[src/rtl/ddr3_reader_pkg.sv]
// Shared FSM type and encoding constants for the DDR3 frame reader.
package ddr3_reader_pkg;

  typedef enum logic [2:0] {
    S_IDLE,
    S_SELECT,
    S_ISSUE,
    S_DATA,
    S_DONE
  } reader_state_e;

  localparam logic [1:0] ST_BUF0 = 2'd0;
  localparam logic [1:0] ST_BUF1 = 2'd1;
  localparam logic [1:0] ST_IDLE = 2'd3;

  localparam int BYTES_PER_WORD = 4;

endpackage

[src/rtl/frame_fifo.sv]
// First-word fall-through FIFO; o_free reports open slots so the reader can
// reserve space for a whole burst before it issues the read.
module frame_fifo #(
  parameter int FIFO_AW = 6,
  parameter int DATA_W  = 32
) (
  input  logic              clk,
  input  logic              rst_n,
  input  logic              i_push,
  input  logic [DATA_W-1:0] i_data,
  input  logic              i_pop,
  output logic [DATA_W-1:0] o_data,
  output logic              o_valid,
  output logic [FIFO_AW:0]  o_free
);

  localparam int DEPTH = 1 << FIFO_AW;
  localparam logic [FIFO_AW:0] LP_DEPTH = (FIFO_AW + 1)'(DEPTH);

  logic [DATA_W-1:0]  r_mem [DEPTH];
  logic [FIFO_AW-1:0] r_wr_ptr;
  logic [FIFO_AW-1:0] r_rd_ptr;
  logic [FIFO_AW:0]   r_count;
  logic               w_push;
  logic               w_pop;

  // A pop in the same cycle frees a slot, so push at full is still legal.
  assign w_pop   = i_pop && (r_count != '0);
  assign w_push  = i_push && ((r_count != LP_DEPTH) || w_pop);
  assign o_valid = (r_count != '0);
  assign o_data  = r_mem[r_rd_ptr];
  assign o_free  = LP_DEPTH - r_count;

  always_ff @(posedge clk) begin
    if (w_push) r_mem[r_wr_ptr] <= i_data;
  end

  always_ff @(posedge clk or negedge rst_n) begin
    if (!rst_n) begin
      r_wr_ptr <= '0;
      r_rd_ptr <= '0;
      r_count  <= '0;
    end else begin
      if (w_push) r_wr_ptr <= r_wr_ptr + 1'b1;
      if (w_pop)  r_rd_ptr <= r_rd_ptr + 1'b1;
      case ({w_push, w_pop})
        2'b10:   r_count <= r_count + 1'b1;
        2'b01:   r_count <= r_count - 1'b1;
        default: r_count <= r_count;
      endcase
    end
  end

endmodule

[src/rtl/ddr3_frame_reader.sv]
// Ping-pong frame reader: bursts one full frame out of DDR3 through Avalon-MM
// into a FWFT FIFO that feeds the pixel stream.
module ddr3_frame_reader
  import ddr3_reader_pkg::*;
#(
  parameter int BURST_MAX = 16,
  parameter int FIFO_AW   = 6,
  parameter int DATA_W    = 32
) (
  input  logic              clk,
  input  logic              rst_n,
  input  logic [31:0]       buffer_base,
  input  logic [31:0]       img_size,
  input  logic [31:0]       start_status,
  input  logic [1:0]        buffer_status,
  output logic [1:0]        state,
  output logic              img_end,
  output logic [31:0]       avm_address,
  output logic              avm_read,
  output logic [4:0]        avm_burstcount,
  input  logic              avm_waitrequest,
  input  logic [DATA_W-1:0] avm_readdata,
  input  logic              avm_readdatavalid,
  output logic [DATA_W-1:0] pix_data,
  output logic              pix_valid,
  input  logic              pix_ready,
  output logic              sof
);

  reader_state_e r_state;
  reader_state_e w_next;

  logic        r_last_buf;
  logic        r_cur_buf;
  logic [31:0] r_addr;
  logic [29:0] r_remaining;
  logic [4:0]  r_beats;
  logic [4:0]  r_blen;
  logic        r_first;

  logic              w_en;
  logic              w_sel;
  logic [29:0]       w_words;
  logic [4:0]        w_blen;
  logic [FIFO_AW:0]  w_free;
  logic              w_can_issue;
  logic              w_accept;
  logic              w_beat;
  logic              w_last_beat;
  logic              w_pop;
  logic [DATA_W:0]   w_head;
  logic              w_unused;

  assign w_en        = start_status[0];
  assign w_sel       = ~r_last_buf;
  assign w_words     = img_size[31:2];
  assign w_blen      = (r_remaining >= 30'(BURST_MAX)) ? 5'(BURST_MAX) : r_remaining[4:0];
  assign w_can_issue = 32'(w_free) >= 32'(w_blen);
  assign w_accept    = (r_state == S_ISSUE) && w_can_issue && !avm_waitrequest;
  assign w_beat      = (r_state == S_DATA) && avm_readdatavalid;
  assign w_last_beat = w_beat && (r_beats == 5'd1);
  assign w_pop       = pix_valid && pix_ready;
  assign w_unused    = ^{start_status[31:1], img_size[1:0]};

  assign avm_address = r_addr;
  assign pix_data    = w_head[DATA_W-1:0];
  assign sof         = w_pop && w_head[DATA_W];

  // Each FIFO entry carries a start-of-frame tag so sof lines up with the
  // right word even when the previous frame is still draining.
  frame_fifo #(
    .FIFO_AW(FIFO_AW),
    .DATA_W (DATA_W + 1)
  ) u_fifo (
    .clk    (clk),
    .rst_n  (rst_n),
    .i_push (w_beat),
    .i_data ({r_first, avm_readdata}),
    .i_pop  (w_pop),
    .o_data (w_head),
    .o_valid(pix_valid),
    .o_free (w_free)
  );

  always_ff @(posedge clk or negedge rst_n) begin
    if (!rst_n) r_state <= S_IDLE;
    else        r_state <= w_next;
  end

  always_comb begin
    w_next         = r_state;
    state          = ST_IDLE;
    img_end        = 1'b0;
    avm_read       = 1'b0;
    avm_burstcount = '0;
    case (r_state)
      S_IDLE: begin
        if (w_en) w_next = S_SELECT;
      end
      S_SELECT: begin
        if (!w_en)                    w_next = S_IDLE;
        else if (buffer_status[w_sel]) w_next = (w_words == '0) ? S_DONE : S_ISSUE;
      end
      S_ISSUE: begin
        state          = r_cur_buf ? ST_BUF1 : ST_BUF0;
        avm_read       = w_can_issue;
        avm_burstcount = w_blen;
        if (w_accept) w_next = S_DATA;
      end
      S_DATA: begin
        state = r_cur_buf ? ST_BUF1 : ST_BUF0;
        if (w_last_beat) w_next = (r_remaining == 30'd1) ? S_DONE : S_ISSUE;
      end
      S_DONE: begin
        state   = r_cur_buf ? ST_BUF1 : ST_BUF0;
        img_end = 1'b1;
        w_next  = w_en ? S_SELECT : S_IDLE;
      end
      default: w_next = S_IDLE;
    endcase
  end

  // Frame parameters are captured once on leaving SELECT so register writes
  // mid-frame only affect the following frame.
  always_ff @(posedge clk or negedge rst_n) begin
    if (!rst_n) begin
      r_last_buf  <= 1'b1;
      r_cur_buf   <= 1'b0;
      r_addr      <= '0;
      r_remaining <= '0;
      r_beats     <= '0;
      r_blen      <= '0;
      r_first     <= 1'b0;
    end else begin
      if ((r_state == S_SELECT) && w_en && buffer_status[w_sel]) begin
        r_cur_buf   <= w_sel;
        r_addr      <= w_sel ? (buffer_base + img_size) : buffer_base;
        r_remaining <= w_words;
        r_first     <= 1'b1;
      end
      if (w_accept) begin
        r_blen  <= w_blen;
        r_beats <= w_blen;
      end
      if (w_beat) begin
        r_beats     <= r_beats - 1'b1;
        r_remaining <= r_remaining - 1'b1;
        r_first     <= 1'b0;
      end
      if (w_last_beat) r_addr <= r_addr + 32'(r_blen) * 32'(BYTES_PER_WORD);
      if (r_state == S_DONE) r_last_buf <= r_cur_buf;
    end
  end

endmodule

[config.mk]
export PLATFORM = asap7
export DESIGN_NAME = ddr3_frame_reader
export DESIGN_NICKNAME = d
export VERILOG_FILES = /design/src/rtl/ddr3_reader_pkg.sv /design/src/rtl/frame_fifo.sv /design/src/rtl/ddr3_frame_reader.sv
export SDC_FILE = /design/constraint.sdc
export NUM_CORES = 2
export LEC_CHECK = 0
export ABC_AREA = 1
export BUFFER_PORTS_ARGS = -buffer_cell BUFx4_ASAP7_75t_R
export CAP_MARGIN = 25
export CORE_ASPECT_RATIO = 1.25
export CORE_MARGIN = 1.2
export CORE_UTILIZATION = 60
export CORNER = BC
export CTS_BUF_LIST = BUFx8_ASAP7_75t_R
export DETAILED_ROUTE_END_ITERATION = 16
export HOLD_SLACK_MARGIN = 5.0
export PLACE_DENSITY = 0.79
export SYNTH_ARGS = -nofsm -noshare
export SYNTH_HDL_FRONTEND = slang
export SYNTH_SLANG_ARGS = --single-unit
export TNS_END_PERCENT = 100
[constraint.sdc]
# times in ps, capacitances in fF
create_clock -name clk -period 524 [get_ports clk]
set_clock_uncertainty 15 [all_clocks]
set_input_delay 0 -clock clk [delete_from_list [all_inputs] [get_ports clk]]
set_output_delay 0 -clock clk [all_outputs]
set_load 2 [all_outputs]
### Word level (Yosys, flattened, before mapping)

Memories as Yosys holds them, arrays and structs flattened.
Cells that the tools add are included.

* memories kept: 1
* RAM bits: 2112
* input bits: 135
* bits in registers: 97

* bitwise logic cells: 1
* order comparisons: 3
* add/subtract/negate cells: 9
* reduce and logical (&&, ||, !) cells: 21
* mux-type cells: 29
* eq/ne operators: 13

Memory list
* u_fifo.r_mem: words 64, bits a word 33, read ports 1, clocked after memory_dff 0, write ports 1, line frame_fifo.sv:20 `logic [DATA_W-1:0] r_mem [DEPTH];`

Operators by type and width (number)
* $mux 32: 3
* $mux 30: 2
* $add 32x32->32: 1
* $add 32x7->32: 1
* $eq 30x1->1 const B: 1
* $ge 30x5->1 const B: 1
* $logic_not 30->1: 1
* $sub 30x1->30 const B: 1
* $mux 3: 7
* $mux 5: 4
* $pmux 3 s5: 1
* $pmux 7 s2: 1
* $add 6x1->6 const B: 2
* $logic_and 1x1->1: 10
* $mux 1: 10
* $reduce_bool 2->1: 4
* $add 7x1->7 const B: 1
* $ge 7x5->1: 1
* $ne 7x7->1 const B: 1
* $reduce_bool 7->1: 1
* $sub 7x1->7 const B: 1
* $sub 7x7->7 const A: 1
* $eq 3x2->1 const B: 2
* $ne 2x2->1 const B: 3
* 15 further kinds: 15

### Depth between registers and ports, before layout

* depth in word-level cells: 7
* gate-level depth with buffers: 14
* gate-level depth less buffers: 13

### Modules after synthesis

From an unflattened synthesis, not the netlist that was laid out.

* cells, all modules: 12641
* area, all modules: 1591.057 µm²

Modules (own cells, without submodules)
* frame_fifo: instances 1, area an instance 1468.818 µm², cells each 11616, seq. area each 623.062 µm²
* ddr3_frame_reader: instances 1, area an instance 122.239 µm², cells each 1025, seq. area each 29.568 µm²

### Worst setup path after synthesis

OpenSTA, ideal clock, no wires.

* kind: flip-flop to flip-flop
* start: register r_state[2]
* end: register u_fifo.r_count[6]
* slack: 222.2 ps
* period minus slack after synthesis: 301.8 ps
* stages on the path, launching flop included: 15
* data required time: 493.4 ps
* arrival time: 271.2 ps
* cell sequence: DFFASRHQNx1 > INVx2 > NOR2x2 > AND3x1 > BUFx3 > INVx2 > NAND2x2 > INVx1 > FAx1 > INVx1 > NAND3x1 > OAI21x1 > AOI21x1 > XOR2x2 > OAI21x1

* cells in the longest elaborated chain, start to end: 5
* elaborated cells on any way between the ends: 7
* those cells by class: 3 x eq/ne; 1 x mux; 3 x reduce/logical

RTL lines
* start, declared: line ddr3_frame_reader.sv:30 `reader_state_e r_state;`
* start signal, assigned: line ddr3_frame_reader.sv:87 `else r_state <= w_next;`
* $eq 3x2->1 *: line ddr3_frame_reader.sv:60 `assign w_beat = (r_state == S_DATA) && avm_readdatavalid;`
* $logic_and 1x1->1 *: line ddr3_frame_reader.sv:60
* $logic_and 1x1->1 *: line frame_fifo.sv:29 `assign w_push = i_push && ((r_count != LP_DEPTH) || w_pop);`
* $eq 2x1->1 / $eq 2x2->1 (equally long branches): line frame_fifo.sv:46 `case ({w_push, w_pop})`
* $pmux 7 s2 / $reduce_bool 2->1 (equally long branches)
* end signal, assigned: line frame_fifo.sv:47 `2'b10: r_count <= r_count + 1'b1;`
* end signal, assigned: line frame_fifo.sv:48 `2'b01: r_count <= r_count - 1'b1;`
* end signal, assigned: line frame_fifo.sv:49 `default: r_count <= r_count;`
* end, declared: line frame_fifo.sv:23 `logic [FIFO_AW:0] r_count;`

Every way passes the cells marked *; elsewhere a longest branch is shown, timed or not.
A chain may end at the register's enable or synchronous reset.

### Worst setup path after layout

* start: register u_fifo.r_rd_ptr[0]
* end: output pix_data[21]

* cells in the longest elaborated chain, start to end: 1

RTL lines
* start, declared: line frame_fifo.sv:22 `logic [FIFO_AW-1:0] r_rd_ptr;`
* start signal, assigned: line frame_fifo.sv:45 `if (w_pop) r_rd_ptr <= r_rd_ptr + 1'b1;`
* $mem_v2 64x33
* end, declared: line ddr3_frame_reader.sv:24 `output logic [DATA_W-1:0] pix_data,`

Every way passes these cells.

==> results.py <==
metrics = {
    "power": {
        "combPwrFrac": 0.461,
        "p_sw_w": 0.0115,
        "switching_share": 0.350,
        "power_density_mw_per_mm2": 19900,
        "pwr-share-clk": 0.152,
        "p_seq_frac": 0.387,
        "internal_power_w": 0.0214,
        "p_leak_nw": 999,
        "irDropWorstVdd_uv": 9220,
    },
    "logic_synthesis": {
        "synth_cell_types": 50,
        "avgSynthCellArea_um2": 0.129,
        "synthSimpleGateAreaFrac": 0.164,
        "synth_seq_cells": 2209,
        "ys.warnings.count": 1,
        "synthXorXnorAreaFrac": 0.0102,
        "synth_fa_ha_area_frac": 0.00133,
        "ys_seq_area_frac": 0.421,
        "yosys_most_used_dff": "DFFHQNx1",
        "syn_inst": 12000,
        "synth-async-reset-ratio": 0.0439,
        "synth_compound_area_frac": 0.324,
        "netlist_area_mm2": 0.00155,
        "synth_comb_area_leader": "compound AO/OA/AOI/OAI gates",
    },
    "routing": {
        "wl_per_cell_um": 3.27,
        "drc": 0,
        "dr_wl_m4_mm": 7.24,
        "dr.max_layer_used": "M7",
        "wirelength_mm": 43.4,
        "drt_iter0_drc": 2673,
        "ant_nets": 0,
        "vias": 118000,
        "drt_pass1_iterations": 6,
        "wl_m2_mm": 12.6,
        "vias_per_cell": 8.88,
        "route.m3.wl_mm": 21.6,
    },
    "worst_setup_path": {
        "reg2regPathDepth": 15,
        "r2r_slack_ps": 33,
        "critPathLaunch": "u_fifo.r_rd_ptr[0]",
        "r2r-start": "u_fifo.r_count[2]",
        "crit_fanout": 104,
        "startpoint_type": "flop",
        "endpoint": "pix_data[21]",
        "reg2reg_to": "u_fifo.r_mem[17][32]",
        "end_kind": "primary output",
        "worstPathRequired_ps": 509,
        "cp.arrival_ps": 492,
        "worstSetupPathType": "reg -> out",
    },
    "layout": {
        "antenna_cells": 0,
        "final_common_cell": "AO21x1",
        "seqCellArea_um2": 653,
        "final_util": 0.646,
        "syn_to_final_growth_pct": 6.70,
        "layout_common_cells": "AO21x1, DFFHQNx1, NOR2x1",
        "fillers": 12200,
        "num-nets-final": 12700,
        "drive_gt1_frac": 0.243,
        "multiInputGateArea_um2": 776,
    },
    "cts": {
        "ctsHtreeMaxLevel": 4,
        "clk_path_buf_depth": 4,
        "cts_sinks": 2209,
        "cts_made_buffers": 240,
        "clk_latency_ps": 101,
        "cts_tree": "built",
        "cts_root_buffer": "BUFx8",
        "clk_pin_slew_ps": 12,
    },
    "sta": {
        "tightestPinTransition_ps": 256,
        "period_share": 0.968,
        "setup_ws_ps": 16.6,
        "finalMaxSlewViolations": 0,
        "max_clock_freq_ghz": 1.97,
        "hold_viol_final": 0,
        "fin_setup_tns_ps": 0,
        "rsz0062_at_grt": "false",
        "setup_viol": 0,
        "max_slew_margin": 0.199,
        "period_minus_slack_ps": 507,
    },
    "global_routing": {
        "gr-total-overflow": 0,
        "grt_pass1_wl_mm": 62.5,
        "grt_usage": 0.177,
        "grt_pass1_vias": 106000,
        "grt_max_degree": 130,
    },
    "die": {
        "die-height_um": 59.2,
        "core_mm2": 0.00256,
        "dieArea_mm2": 0.00283,
        "start_util": 0.605,
        "die_w_um": 47.9,
        "ios": 210,
        "rows": 209,
    },
    "run_status": {
        "status": "complete, no violations",
    },
    "flow_run": {
        "max_cap_violations": 0,
    },
    "place": {
        "port_buffers": 178,
        "gp_congestion": 0.606,
        "pre_cts_slack_ps": 75.7,
        "hpwl_mm": 25.0,
    },
    "worst_hold_path": {
        "hold_class": "in -> reg",
    },
}
per-layer routing:
metal,GRT usage,vias up
M3,0.379,11000
M5,0.0499,34
M6,0.000240,10
M1,-,41500
M7,0.000370,-
M2,0.379,63800
M4,0.0556,1543
power groups by stage:
stage          logic, W  clock network [W]  registers [W]
6_report         0.0152            0.00499         0.0127
4_1_cts          0.0148            0.00495         0.0127
3_5_place_dp     0.0145                  0         0.0129
5_1_grt          0.0156            0.00515         0.0128
3_3_place_gp     0.0144                  0         0.0129
2_1_floorplan    0.0125                  0         0.0127
how the worst min path moves through the flow:
stage / from / end / slack (ps) / depth (start not counted)
after floorplan: rst_n / r_last_buf / -41 / 0
after global placement: img_size[25] / r_remaining[23] / 13 / 3
after detailed placement: buffer_status[0] / r_cur_buf / 14 / 3
after CTS: avm_readdata[4] / u_fifo.r_mem[30][4] / 5 / 7
after global routing: avm_readdata[26] / u_fifo.r_mem[25][26] / 10 / 7
final: avm_readdata[4] / u_fifo.r_mem[20][4] / 15 / 7
cell type report:
| type | instances | area share |
|---|---|---|
| inverters | 751 | 0.0201 |
| clock buffers | 306 | 0.0324 |
| repair buffers | 1335 | 0.0682 |
| tie cells | 97 | 0.00257 |
| well taps | 523 | 0.00922 |
| flip-flops and latches | 2209 | 0.395 |
| clock inverters | 112 | 0.00347 |
| multi-input cells | 7943 | 0.469 |
metrics by stage:
| step | std cells | instance area [um^2] | power, W | hold WS [ps] |
|---|---|---|---|---|
| floorplan | 12100 | 1550 | 0.0253 | -40.8 |
| global placement | 12000 | 1530 | 0.0273 | 13.3 |
| detailed placement | 12000 | 1530 | 0.0274 | 13.8 |
| CTS | 13300 | 1650 | 0.0325 | 5.14 |
| global route | 13300 | 1650 | 0.0336 | 10.2 |
| finish | 13300 | 1650 | 0.0329 | 15.0 |
Yosys cell counts (57+ instances only):
| master | instances | area, um^2 |
|---|---|---|
| AND3x1 | 70 | 6.12 |
| AOI21x1 | 251 | 29.3 |
| BUFx6f | 57 | 8.31 |
| DFFASRHQNx1 | 97 | 36.8 |
| DFFHQNx1 | 2112 | 616 |
| OA22x2 | 196 | 28.6 |
| AOI22x1 | 146 | 21.3 |
| NAND2x1 | 1033 | 90.4 |
| BUFx2 | 899 | 65.5 |
| AO221x1 | 115 | 16.8 |
| OR5x1 | 69 | 8.05 |
| AO21x1 | 2971 | 260 |
| NOR2x1 | 1508 | 132 |
| XOR2x2 | 69 | 11.1 |
| OAI21x1 | 252 | 29.4 |
| OA21x2 | 899 | 91.8 |
| BUFx3 | 165 | 14.4 |
| AND2x2 | 58 | 5.07 |
| INVx1 | 746 | 32.6 |
flip-flops by register name, summed over array words and instances (netlist names), 3 cells and up:
signal,count
avm_address,32
r_beats,5
r_blen,5
r_remaining,30
r_state,3
u_fifo.r_count,7
u_fifo.r_mem,2112
u_fifo.r_rd_ptr,6
u_fifo.r_wr_ptr,6
critical path, stage by stage (launching register included):
cell and delay [ps]:
DFFASRHQNx1 42, BUFx6f 17, BUFx6f 19, BUFx6f 35, AO21x1 44, AO21x1 16, OA211x2 27, NOR2x1 9
OAI21x1 10, AOI21x1 13, OAI21x1 15, NAND2x1 20, BUFx4 23
logic make-up (layout without fill, tap and decap cells):
| kind of cell | count (synthesis) | in the layout |
|---|---|---|
| fa+ha+maj | 14 | 14 |
| compound gates | 4998 | 4998 |
| other cells | 1 | 97 |
| xor+xnor | 99 | 99 |
| flops | 2209 | 2209 |
| buf+inv | 1891 | 2504 |
| simple gates | 2832 | 2832 |
timing repair:
item	in CTS	in global routing
hold buffers	876	0
setup buffers	0	7
setup endpoints to repair	0	13
endpoints found under the hold margin	1838	0
(Power assumes the default switching activity.)
